--- src/rtl/lcd_row_if.sv ---
// lcd_row_if -- bundles the row-streamer's handshake and data signals.
//
// Signals:
//   row_ready      row buffer full (pulse or level; rising edge is what counts)
//   col_pos[8:0]   index of the row being displayed (0..319)
//   ram_addr[8:0]  row RAM read address
//   ram_data[7:0]  row RAM read data, valid one clk after ram_addr
//   spi_start      one-cycle request to send spi_byte
//   spi_byte[7:0]  byte to send, stable from spi_start until spi_done
//   spi_dc         0 = command byte, 1 = pixel data byte
//   spi_done       one-cycle pulse when the SPI byte finishes
//   show_row_done  one-cycle pulse when a full row has been sent
//   busy           high whenever the streamer is not idle
//
// Modports: master = the streamer, slave = the surrounding SPI/RAM/row logic.
interface lcd_row_if;
   logic       row_ready;
   logic [8:0] col_pos;
   logic [8:0] ram_addr;
   logic [7:0] ram_data;
   logic       spi_start;
   logic [7:0] spi_byte;
   logic       spi_dc;
   logic       spi_done;
   logic       show_row_done;
   logic       busy;

   modport master (
      input  row_ready, col_pos, ram_data, spi_done,
      output ram_addr, spi_start, spi_byte, spi_dc, show_row_done, busy
   );

   modport slave (
      output row_ready, col_pos, ram_data, spi_done,
      input  ram_addr, spi_start, spi_byte, spi_dc, show_row_done, busy
   );
endinterface

--- src/rtl/lcd_row_streamer.sv ---
// lcd_row_streamer -- streams one buffered display row to an LCD over SPI.
//
// On each rising edge of row_ready a row request is latched. The streamer
// then sends a memory-write command (CMD_FIRST for row 0, CMD_NEXT for any
// other row) followed by ROW_BYTES pixel bytes read from the row RAM, and
// pulses show_row_done when the row is complete.
//
// Ports:
//   clk    single clock for all logic
//   rst_n  asynchronous active-low reset
//   bus    lcd_row_if.master (row request, RAM read port, SPI byte handshake,
//          row-done pulse and busy flag)
//
// Build option:
//   LCD_BYTE_SWAP_EN  when defined, RAM is read at counter XOR 1 so the two
//                     bytes of each RGB565 pixel go out in swapped order.
//
// All outputs are registered. spi_start/spi_byte/spi_dc are loaded in the
// CMD and DATA states and therefore appear in the first cycle of the
// following wait state. ram_addr is loaded on the transition into RD so the
// RAM has the address during RD and presents data during DATA.
module lcd_row_streamer #(
   parameter logic [8:0] ROW_BYTES = 9'd480,
   parameter logic [7:0] CMD_FIRST = 8'h2C,
   parameter logic [7:0] CMD_NEXT  = 8'h3C
) (
   input  logic          clk,
   input  logic          rst_n,
   lcd_row_if.master     bus
);

   typedef enum logic [2:0] {
      ST_IDLE      = 3'd0,
      ST_CMD       = 3'd1,
      ST_CMD_WAIT  = 3'd2,
      ST_RD        = 3'd3,
      ST_DATA      = 3'd4,
      ST_DATA_WAIT = 3'd5,
      ST_DONE      = 3'd6
   } state_t;

   state_t     state_q,         state_d;
   logic       pending_q,       pending_d;
   logic       row_ready_q,     row_ready_d;
   logic [8:0] cnt_q,           cnt_d;
   logic [8:0] ram_addr_q,      ram_addr_d;
   logic [7:0] spi_byte_q,      spi_byte_d;
   logic       spi_dc_q,        spi_dc_d;
   logic       spi_start_q,     spi_start_d;
   logic       show_row_done_q, show_row_done_d;
   logic       busy_q,          busy_d;
   logic       row_rise_s;

   // Map the byte counter to a RAM address (optionally swapping pixel bytes).
   function automatic logic [8:0] addr_of(input logic [8:0] cnt);
`ifdef LCD_BYTE_SWAP_EN
      return cnt ^ 9'd1;
`else
      return cnt;
`endif
   endfunction

   assign bus.ram_addr      = ram_addr_q;
   assign bus.spi_byte      = spi_byte_q;
   assign bus.spi_dc        = spi_dc_q;
   assign bus.spi_start     = spi_start_q;
   assign bus.show_row_done = show_row_done_q;
   assign bus.busy          = busy_q;

   // Next-state, datapath and output decode.
   always_comb begin
      state_d     = state_q;
      cnt_d       = cnt_q;
      ram_addr_d  = ram_addr_q;
      spi_byte_d  = spi_byte_q;
      spi_dc_d    = spi_dc_q;
      spi_start_d = 1'b0;
      row_ready_d = bus.row_ready;
      row_rise_s  = bus.row_ready & ~row_ready_q;

      case (state_q)
         ST_IDLE: begin
            if (pending_q) begin
               state_d = ST_CMD;
            end else begin
               state_d = ST_IDLE;
            end
         end
         ST_CMD: begin
            if (bus.col_pos == 9'd0) begin
               spi_byte_d = CMD_FIRST;
            end else begin
               spi_byte_d = CMD_NEXT;
            end
            spi_dc_d    = 1'b0;
            spi_start_d = 1'b1;
            state_d     = ST_CMD_WAIT;
         end
         ST_CMD_WAIT: begin
            if (bus.spi_done) begin
               cnt_d      = 9'd0;
               ram_addr_d = addr_of(9'd0);
               state_d    = ST_RD;
            end else begin
               state_d = ST_CMD_WAIT;
            end
         end
         ST_RD: begin
            // Address already presented; RAM data is valid next cycle.
            state_d = ST_DATA;
         end
         ST_DATA: begin
            spi_byte_d  = bus.ram_data;
            spi_dc_d    = 1'b1;
            spi_start_d = 1'b1;
            state_d     = ST_DATA_WAIT;
         end
         ST_DATA_WAIT: begin
            if (bus.spi_done) begin
               if (cnt_q == (ROW_BYTES - 9'd1)) begin
                  state_d = ST_DONE;
               end else begin
                  cnt_d      = cnt_q + 9'd1;
                  ram_addr_d = addr_of(cnt_q + 9'd1);
                  state_d    = ST_RD;
               end
            end else begin
               state_d = ST_DATA_WAIT;
            end
         end
         ST_DONE: begin
            cnt_d   = 9'd0;
            state_d = ST_IDLE;
         end
         default: begin
            cnt_d   = 9'd0;
            state_d = ST_IDLE;
         end
      endcase

      // A pending request is consumed when IDLE launches the row; any edge
      // arriving while a request is already pending is dropped.
      if (pending_q) begin
         pending_d = (state_q != ST_IDLE);
      end else begin
         pending_d = row_rise_s;
      end

      busy_d          = (state_d != ST_IDLE);
      show_row_done_d = (state_d == ST_DONE);
   end

   // State and output registers.
   always_ff @(posedge clk or negedge rst_n) begin
      if (!rst_n) begin
         state_q         <= ST_IDLE;
         pending_q       <= 1'b0;
         row_ready_q     <= 1'b0;
         cnt_q           <= 9'd0;
         ram_addr_q      <= 9'd0;
         spi_byte_q      <= 8'h00;
         spi_dc_q        <= 1'b0;
         spi_start_q     <= 1'b0;
         show_row_done_q <= 1'b0;
         busy_q          <= 1'b0;
      end else begin
         state_q         <= state_d;
         pending_q       <= pending_d;
         row_ready_q     <= row_ready_d;
         cnt_q           <= cnt_d;
         ram_addr_q      <= ram_addr_d;
         spi_byte_q      <= spi_byte_d;
         spi_dc_q        <= spi_dc_d;
         spi_start_q     <= spi_start_d;
         show_row_done_q <= show_row_done_d;
         busy_q          <= busy_d;
      end
   end

endmodule

--- src/flat_wrapper.sv ---
// flat-port wrapper written by rule: the top's interface ports become plain ports
module lcd_row_streamer_flat 
#(
   parameter logic [8:0] ROW_BYTES = 9'd480,
   parameter logic [7:0] CMD_FIRST = 8'h2C,
   parameter logic [7:0] CMD_NEXT  = 8'h3C
)
  (clk, rst_n, bus_row_ready, bus_col_pos, bus_ram_data, bus_spi_done, bus_ram_addr, bus_spi_start, bus_spi_byte, bus_spi_dc, bus_show_row_done, bus_busy);
  lcd_row_if bus_i ();
  input  logic clk;
  input  logic rst_n;
  input wire logic [$bits(bus_i.row_ready)-1:0] bus_row_ready;
  input wire logic [$bits(bus_i.col_pos)-1:0] bus_col_pos;
  input wire logic [$bits(bus_i.ram_data)-1:0] bus_ram_data;
  input wire logic [$bits(bus_i.spi_done)-1:0] bus_spi_done;
  output wire logic [$bits(bus_i.ram_addr)-1:0] bus_ram_addr;
  output wire logic [$bits(bus_i.spi_start)-1:0] bus_spi_start;
  output wire logic [$bits(bus_i.spi_byte)-1:0] bus_spi_byte;
  output wire logic [$bits(bus_i.spi_dc)-1:0] bus_spi_dc;
  output wire logic [$bits(bus_i.show_row_done)-1:0] bus_show_row_done;
  output wire logic [$bits(bus_i.busy)-1:0] bus_busy;
  assign bus_i.row_ready = bus_row_ready;
  assign bus_i.col_pos = bus_col_pos;
  assign bus_i.ram_data = bus_ram_data;
  assign bus_i.spi_done = bus_spi_done;
  assign bus_ram_addr = bus_i.ram_addr;
  assign bus_spi_start = bus_i.spi_start;
  assign bus_spi_byte = bus_i.spi_byte;
  assign bus_spi_dc = bus_i.spi_dc;
  assign bus_show_row_done = bus_i.show_row_done;
  assign bus_busy = bus_i.busy;
  lcd_row_streamer #(.ROW_BYTES(ROW_BYTES), .CMD_FIRST(CMD_FIRST), .CMD_NEXT(CMD_NEXT)) u_core (.clk(clk), .rst_n(rst_n), .bus(bus_i));
endmodule
--- config.mk ---
export PLATFORM = ihp-sg13g2
export DESIGN_NAME = lcd_row_streamer_flat
export DESIGN_NICKNAME = d
export VERILOG_FILES = /design/src/rtl/lcd_row_if.sv /design/src/rtl/lcd_row_streamer.sv /design/src/flat_wrapper.sv
export SDC_FILE = /design/constraint.sdc
export NUM_CORES = 1
export LEC_CHECK = 0
export BUFFER_PORTS_ARGS = -buffer_cell sg13g2_buf_1
export CAP_MARGIN = 20
export CELL_PAD_IN_SITES_DETAIL_PLACEMENT = 2
export CELL_PAD_IN_SITES_GLOBAL_PLACEMENT = 2
export CORE_MARGIN = 22
export CORE_UTILIZATION = 38
export DETAILED_ROUTE_END_ITERATION = 7
export MAX_ROUTING_LAYER = Metal4
export PLACE_DENSITY = 0.89
export SLEW_MARGIN = 25
export SYNTH_ARGS = -nofsm -noshare
export SYNTH_HDL_FRONTEND = slang
export SYNTH_SLANG_ARGS = --single-unit
--- constraint.sdc ---
create_clock -name clk -period 2 [get_ports clk]
set_input_delay 0.4 -clock clk [delete_from_list [all_inputs] [get_ports clk]]
set_output_delay 0.4 -clock clk [all_outputs]
set_load 0.02 [all_outputs]
==> flow_metrics.env, run 1 <==
export IMPL_critPathKind="reg2reg"
export IMPL_nFillCells=522
export IMPL_hold_depth=1
export IMPL_worstReg2RegStart="u_core.cnt_q[0]"
export IMPL_end_kind="flip-flop"
export IMPL_ioPinCount=42
export IMPL_synth_compound_area_share_pct=18.4
export IMPL_first_pass_iters=4
export IMPL_hold_violations=0
export IMPL_yosys_area_share_simple_pct=15.4
export IMPL_cts_tree="done"
export IMPL_cts_root_buffer="buf_4"
export IMPL_synth_seq_area_share_pct=56.9
export IMPL_synth_largest_area_cell="dfrbpq_1"
export IMPL_critPathLaunchType="flip-flop"
export IMPL_r2r_end="u_core.bus.ram_addr[7]"
export IMPL_setup_viol=0
export IMPL_postCtsResizedCells=0
export IMPL_placed_cell_area_um2=3310
export IMPL_multi_input_area_um2=1100
export IMPL_fmax_mhz=626
export IMPL_gp_congestion=0.724
export IMPL_drt_wirelength_per_cell_um=28.0
export IMPL_rsz0062_at_grt="no"
export IMPL_arrival_ns=1.70
export IMPL_antennaDiodeCount=0
export IMPL_dp_cells=216
export IMPL_slew_headroom_pct=84.3
export IMPL_syn_to_final_growth_pct=15.0
export IMPL_synth_comb_area_leader="compound AO/OA/AOI/OAI gates"
export IMPL_syn_cell_area_um2=3010
export IMPL_required_ns=2.11
export IMPL_tightestPinTransition_ns=0.394
export IMPL_regArea_um2=1710
export IMPL_cts_sinks=35
export IMPL_pwr_share_seq_pct=60.5
export IMPL_grt_util_all_layers_pct=7.42
export IMPL_power_density_nw_per_um2=582
export IMPL_grt_max_degree=9
export IMPL_finish_net_count=248
export IMPL_place_ws_ns=0.414
export IMPL_synth_seq_cells=35
export IMPL_start_util_pct=39.0
export IMPL_drv_fanout=0
export IMPL_drtIter0Drc=47
export IMPL_critPathSlowestCell="nand4_1"
export IMPL_crit_chain="and4_1, nand4_1, and3_1, o21ai_1, buf_1, a21o_1"
export IMPL_fp_dieH_um=133
export IMPL_route_detailed_drc=0
export IMPL_status="finished clean"
export IMPL_ctsHtreeMaxLevel=3
export IMPL_cts_setup_buffers=0
export IMPL_grt_overflow_total=0
export IMPL_rows=23
export IMPL_critical_path_peak_fanout=7
export IMPL_startpoint="u_core.cnt_q[0]"
export IMPL_grt_pass1_wl_um=10200
export IMPL_cts_inserted_buffers=9
export IMPL_dp_hpwl_um=5120
export IMPL_design_area_um2=3460
export IMPL_r2r_cells=6
export IMPL_stdcell_count=230
export IMPL_min_to="u_core.pending_q"
export IMPL_postRouteAntennaNets=0
export IMPL_syn_area_per_cell_um2=17.5
export IMPL_worstHoldPathType="reg2reg"
export IMPL_drv_slew=0
export IMPL_yosysWarningCount=1
export IMPL_period_minus_slack_ns=1.60
export IMPL_clk_latency_ns=0.23
export IMPL_viasPerCell=5.87
export IMPL_vdd_drop_max_v=0.00406
export IMPL_coreArea_um2=7720
export IMPL_synthXorXnorAreaFrac_pct=1.93
export IMPL_cp_num_buf_inv=1
export IMPL_dieArea_um2=17700
export IMPL_synth_common_cells="dfrbpq_1, inv_1, a21o_1"
export IMPL_slowest_delay_ns=0.29
export IMPL_netlist_top_cells_area="dfrbpq_1, a21o_1, o21ai_1"
export IMPL_hold_buffers=0
export IMPL_synth_mux_area_share_pct=0.602
export IMPL_fin_ws_ns=0.403
export IMPL_clockBufferDepth=2
export IMPL_p_sw_mw=0.523
export IMPL_ys_types=28
export IMPL_antenna_found_initial=0
export IMPL_yosysTopAreaCellShare_pct=56.9
export IMPL_p_int_mw=1.49
export IMPL_postSynthCellCount=172
export IMPL_nWellTaps=0
export IMPL_p_clk_share_pct=17.0
export IMPL_p_leak_nw=270
export IMPL_synth_most_common_cell="dfrbpq_1"
export IMPL_maxCapViolCount=0
export IMPL_drt_wl_total_um=6450
export IMPL_total_power_mw=2.02
export IMPL_fp_dieW_um=133
export IMPL_r2r_setup_slack_ns=0.40
export IMPL_fin_crit_sh_pct=79.8
export IMPL_syn_nets=193
export IMPL_synth_ff_type="dfrbpq_1"
export IMPL_hold_start="u_core.row_ready_q"
export IMPL_comb_power_share_pct=22.5
export IMPL_io_buffers=41
export IMPL_clk_pin_slew_ns=0.04
export IMPL_vias=1349
export IMPL_grt_pass1_vias=1520
export IMPL_cp_top_family="simple AND/OR/NAND/NOR gates"
export IMPL_tns_ns=0
export IMPL_p_sw_share_pct=25.9
export IMPL_final_layout_size_suffix_gt1_share_pct=3.91
export IMPL_finClkSkew_ns=0.00387
worst register-to-register path: stages, from the launching register on:
cell	delay, ns
dfrbpq_1	0.25
and4_1	0.27
nand4_1	0.29
and3_1	0.16
o21ai_1	0.17
buf_1	0.20
a21o_1	0.14
worst max path at each step:
| stage | end | slack, ns | depth (start not counted) |
|---|---|---|---|
| after floorplan | u_core.bus.ram_addr[0] | 0.77 | 7 |
| after CTS | u_core.bus.ram_addr[7] | 0.40 | 6 |
| after detailed placement | u_core.bus.ram_addr[7] | 0.41 | 6 |
| after global placement | u_core.bus.ram_addr[7] | 0.52 | 6 |
| after global routing | u_core.bus.ram_addr[7] | 0.27 | 6 |
| final | u_core.bus.ram_addr[7] | 0.40 | 6 |
power by group through the flow:
stage	clock network, mW	logic (mW)	registers, mW
2_1_floorplan	0	0.257	1.27
3_3_place_gp	0	0.446	1.23
3_5_place_dp	0	0.462	1.23
4_1_cts	0.356	0.465	1.22
5_1_grt	0.382	0.514	1.23
6_report	0.342	0.454	1.22
layout make-up:
| class | count | share of cell area (%) |
|---|---|---|
| Sequential cell | 35 | 49.5 |
| Inverter | 19 | 2.99 |
| Timing Repair Buffer | 54 | 11.3 |
| Clock buffer | 9 | 3.77 |
| Clock inverter | 5 | 0.786 |
| Multi-Input combinational cell | 108 | 31.6 |
state kept, by name, indices dropped and copies added, names as in the netlist:
name                      cells
u_core.bus.busy               1
u_core.bus.ram_addr           9
u_core.bus.show_row_done      1
u_core.bus.spi_byte           8
u_core.bus.spi_dc             1
u_core.bus.spi_start          1
u_core.cnt_q                  9
u_core.pending_q              1
u_core.row_ready_q            1
u_core.state_q                3
layer usage:
layer / up-vias / track usage, % / wire [µm] / part of all wire, %
Metal3: 4 / 8.76 / 2920 / 45
Metal5: - / - / 0 / 0
Metal4: 0 / 0 / 12 / 0.19
Metal2: 617 / 13.1 / 3520 / 55
Metal1: 728 / - / - / -
stage by stage:
| step | hold WS, ns | util, % |
|---|---|---|
| 2_1_floorplan | 0.245 | - |
| 3_3_place_gp | 0.248 | 42.8 |
| 3_5_place_dp | 0.252 | 42.8 |
| 4_1_cts | 0.258 | 44.9 |
| 5_1_grt | 0.243 | 44.9 |
| 6_report | 0.262 | 44.9 |
layout by cell type, fill, tap and decap left out:
master,n
a21o_1,18
a21oi_1,9
a221oi_1,2
a22oi_1,9
and2_1,5
and3_1,3
and4_1,1
buf_1,54
buf_4,9
dfrbpq_1,35
inv_1,24
mux2_1,1
nand2_1,11
nand2b_1,4
nand3_1,5
nand3b_1,1
nand4_1,2
nor2_1,10
nor2b_1,4
nor3_1,2
nor4_1,1
o21ai_1,13
or2_1,2
or4_1,1
xnor2_1,3
xor2_1,1
logic make-up (layout without fill, tap and decap cells):
family                 count (synthesis)  in the layout
AO/OA/AOI/OAI                         51             51
XOR/XNOR                               4              4
buffers and inverters                 29             87
flip-flops                            35             35
multiplexers                           1              1
AND/OR/NAND/NOR                       52             52
Power figures use the tool's default switching activity.
==> run 2, diff against run 1 <==
--- a/config.mk
+++ b/config.mk
@@ -5,15 +5,16 @@
 export SDC_FILE = /design/constraint.sdc
 export NUM_CORES = 1
 export LEC_CHECK = 0
+export ABC_AREA = 1
 export BUFFER_PORTS_ARGS = -buffer_cell sg13g2_buf_1
 export CAP_MARGIN = 20
 export CELL_PAD_IN_SITES_DETAIL_PLACEMENT = 2
 export CELL_PAD_IN_SITES_GLOBAL_PLACEMENT = 2
 export CORE_MARGIN = 22
-export CORE_UTILIZATION = 38
+export CORE_UTILIZATION = 34
 export DETAILED_ROUTE_END_ITERATION = 7
 export MAX_ROUTING_LAYER = Metal4
-export PLACE_DENSITY = 0.89
+export PLACE_DENSITY = 0.83
 export SLEW_MARGIN = 25
 export SYNTH_ARGS = -nofsm -noshare
 export SYNTH_HDL_FRONTEND = slang
==> constraint.sdc (replaced) <==
create_clock -name clk -period 1.6 [get_ports clk]
set_input_delay 0.32 -clock clk [delete_from_list [all_inputs] [get_ports clk]]
set_output_delay 0.32 -clock clk [all_outputs]
set_load 0.02 [all_outputs]
==> run 2 against run 1 <==
Against the previous run: first-iteration DRC count stayed put; critical endpoint is now u_core.bus.ram_addr[2]; non-clock buffer count is 1 lower; register-to-register slack worse by 0.06 ns; synthesized area is 0.54% lower; sequential share of layout area is 0.64 points lower; final cell count is 12% higher; synthesized cell count is 12% higher; setup slack worse by 0.057 ns.
==> flow_metrics.env, run 2 <==
export IMPL_status="finished clean"
export IMPL_drv_fanout=0
export IMPL_fin_crit_sh_pct=78.4
export IMPL_yosysTopAreaCellShare_pct=57.2
export IMPL_grt_overflow_total=0
export IMPL_p_leak_nw=316
export IMPL_grt_util_all_layers_pct=6.72
export IMPL_rsz0062_at_grt="no"
export IMPL_syn_cell_area_um2=3000
export IMPL_ctsHtreeMaxLevel=3
export IMPL_antenna_found_initial=0
export IMPL_cts_root_buffer="buf_4"
export IMPL_rows=24
export IMPL_route_detailed_drc=0
export IMPL_critPathLaunchType="flip-flop"
export IMPL_syn_to_final_growth_pct=17.1
export IMPL_comb_power_share_pct=23.1
export IMPL_postRouteAntennaNets=0
export IMPL_endpoint="u_core.bus.ram_addr[2]"
export IMPL_first_pass_iters=4
export IMPL_worstReg2RegStart="u_core.state_q[0]"
export IMPL_fp_dieH_um=138
export IMPL_worst_path_stages=8
export IMPL_finish_net_count=275
export IMPL_syn_nets=213
export IMPL_clk_latency_ns=0.23
export IMPL_hold_buffers=0
export IMPL_clockBufferDepth=2
export IMPL_ys_types=24
export IMPL_slew_headroom_pct=87.0
export IMPL_power_density_nw_per_um2=722
export IMPL_finClkSkew_ns=0.00355
export IMPL_cts_sinks=35
export IMPL_crit_chain="inv_2, nor3_2, inv_4, a21oi_2, nor2b_2, buf_1, nand2_2, o21ai_1"
export IMPL_cts_tree="done"
export IMPL_maxCapViolCount=0
export IMPL_layout_common_cells="buf_1, nand2_1, inv_1, dfrbpq_1, nor2_1"
export IMPL_vias=1397
export IMPL_metal2Wirelength_um=3230
export IMPL_total_power_mw=2.53
export IMPL_required_ns=1.70
export IMPL_setup_viol=0
export IMPL_grt_max_degree=9
export IMPL_synth_seq_area_share_pct=57.2
export IMPL_syn_area_per_cell_um2=15.6
export IMPL_synth_seq_cells=35
export IMPL_cts_inserted_buffers=9
export IMPL_netlist_top_cells_area="dfrbpq_1, nand2_1, inv_1"
export IMPL_postCtsResizedCells=0
export IMPL_period_minus_slack_ns=1.25
export IMPL_startpoint="u_core.state_q[0]"
export IMPL_start_util_pct=35.3
export IMPL_io_buffers=41
export IMPL_synth_most_common_cell="nand2_1"
export IMPL_arrival_ns=1.35
export IMPL_r2r_end="u_core.bus.ram_addr[2]"
export IMPL_wl_metal4_um=30
export IMPL_gp_congestion=0.703
export IMPL_r2r_setup_slack_ns=0.35
export IMPL_p_sw_mw=0.666
export IMPL_final_layout_size_suffix_gt1_share_pct=10.1
export IMPL_pwr_share_seq_pct=60.4
export IMPL_hold_violations=0
export IMPL_synth_largest_area_cell="dfrbpq_1"
export IMPL_wl_metal3_um=2960
export IMPL_nWellTaps=0
export IMPL_coreArea_um2=8490
export IMPL_critPathKind="reg2reg"
export IMPL_clk_pin_slew_ns=0.04
export IMPL_fmax_mhz=798
export IMPL_tns_ns=0
export IMPL_drv_slew=0
export IMPL_nFillCells=591
export IMPL_cp_top_family="simple AND/OR/NAND/NOR gates"
export IMPL_ioPinCount=42
export IMPL_synth_common_cells="nand2_1, dfrbpq_1, inv_1"
export IMPL_drt_wirelength_per_cell_um=24.2
export IMPL_drt_wl_total_um=6220
export IMPL_critical_path_peak_fanout=6
export IMPL_critPathSlowestCell="dfrbpq_1"
export IMPL_yosysWarningCount=1
export IMPL_tightestPinTransition_ns=0.325
export IMPL_dp_hpwl_um=5020
export IMPL_slowest_delay_ns=0.22
export IMPL_drtIter0Drc=47
export IMPL_grt_pass1_vias=1621
export IMPL_worstHoldPathType="in2reg"
export IMPL_p_int_mw=1.87
export IMPL_viasPerCell=5.44
export IMPL_grt_pass1_wl_um=9940
export IMPL_cts_setup_buffers=0
export IMPL_fp_dieW_um=138
export IMPL_p_clk_share_pct=16.5
export IMPL_r2r_cells=8
export IMPL_dieArea_um2=19000
export IMPL_vdd_drop_max_v=0.00814
export IMPL_hold_slack_ns=0.184
export IMPL_p_sw_share_pct=26.3
export IMPL_end_kind="flip-flop"
export IMPL_synth_ff_type="dfrbpq_1"
export IMPL_postSynthCellCount=192
export IMPL_mostFrequentLayoutCell="buf_1"
export IMPL_antennaDiodeCount=0
export IMPL_cp_num_buf_inv=3
[run 2: worst register-to-register path, stage by stage, from the launching register on]
cell      delay (ns)
dfrbpq_1        0.22
inv_2           0.07
nor3_2          0.22
inv_4           0.06
a21oi_2         0.06
nor2b_2         0.17
buf_1           0.20
nand2_2         0.09
o21ai_1         0.05
[run 2: power by group through the flow]
stage               clock network, mW  logic [mW]  registers, mW
finish                          0.419       0.584           1.53
floorplan                           0       0.310           1.62
CTS                             0.436       0.603           1.53
global route                    0.477       0.658           1.55
detailed placement                  0       0.600           1.54
global placement                    0       0.592           1.53
[run 2: worst min-delay path by stage]
stage,startpoint,to,cells after the start
final,bus_row_ready,u_core.row_ready_q,1
after global routing,bus_row_ready,u_core.row_ready_q,1
after CTS,bus_row_ready,u_core.row_ready_q,1
after detailed placement,u_core.bus.spi_byte[2],u_core.bus.spi_byte[2],2
after global placement,u_core.bus.spi_byte[6],u_core.bus.spi_byte[6],2
after floorplan,u_core.cnt_q[8],u_core.cnt_q[8],2
[run 2: final cells by class]
class | count | area (µm²) | share of cell area, %
clock inverters | 5 | 27.2 | 0.776
clock buffers | 9 | 131 | 3.72
repair buffers | 53 | 388 | 11.1
multi-input cells | 118 | 1030 | 29.4
flip-flops and latches | 35 | 1710 | 48.9
inverters | 37 | 216 | 6.15
[run 2: per-stage QoR]
step                instances  utilization, %  cell area (µm²)  worst slack (ns)
floorplan                 192               -             3000             0.553
global placement          243            39.5             3350             0.378
detailed placement        243            39.5             3350             0.343
CTS                       257            41.3             3510             0.312
global route              257            41.3             3510             0.195
finish                    257            41.3             3510             0.346
[run 2: kinds of logic after synthesis]
family / count (synthesis) / share of synthesized area, %
buffers and inverters: 39 / 8.30
AOI/OAI and AO/OA: 22 / 7.20
DFF: 35 / 57.2
and+or+nand+nor: 96 / 27.3
[run 2: layer usage]
layer | vias to the layer above | part of all wire (%) | global-route usage [%]
Metal5 | - | 0 | -
Metal4 | 0 | 0.48 | 0
Metal3 | 6 | 48 | 7.86
Metal2 | 626 | 52 | 11.9
Metal1 | 765 | - | -
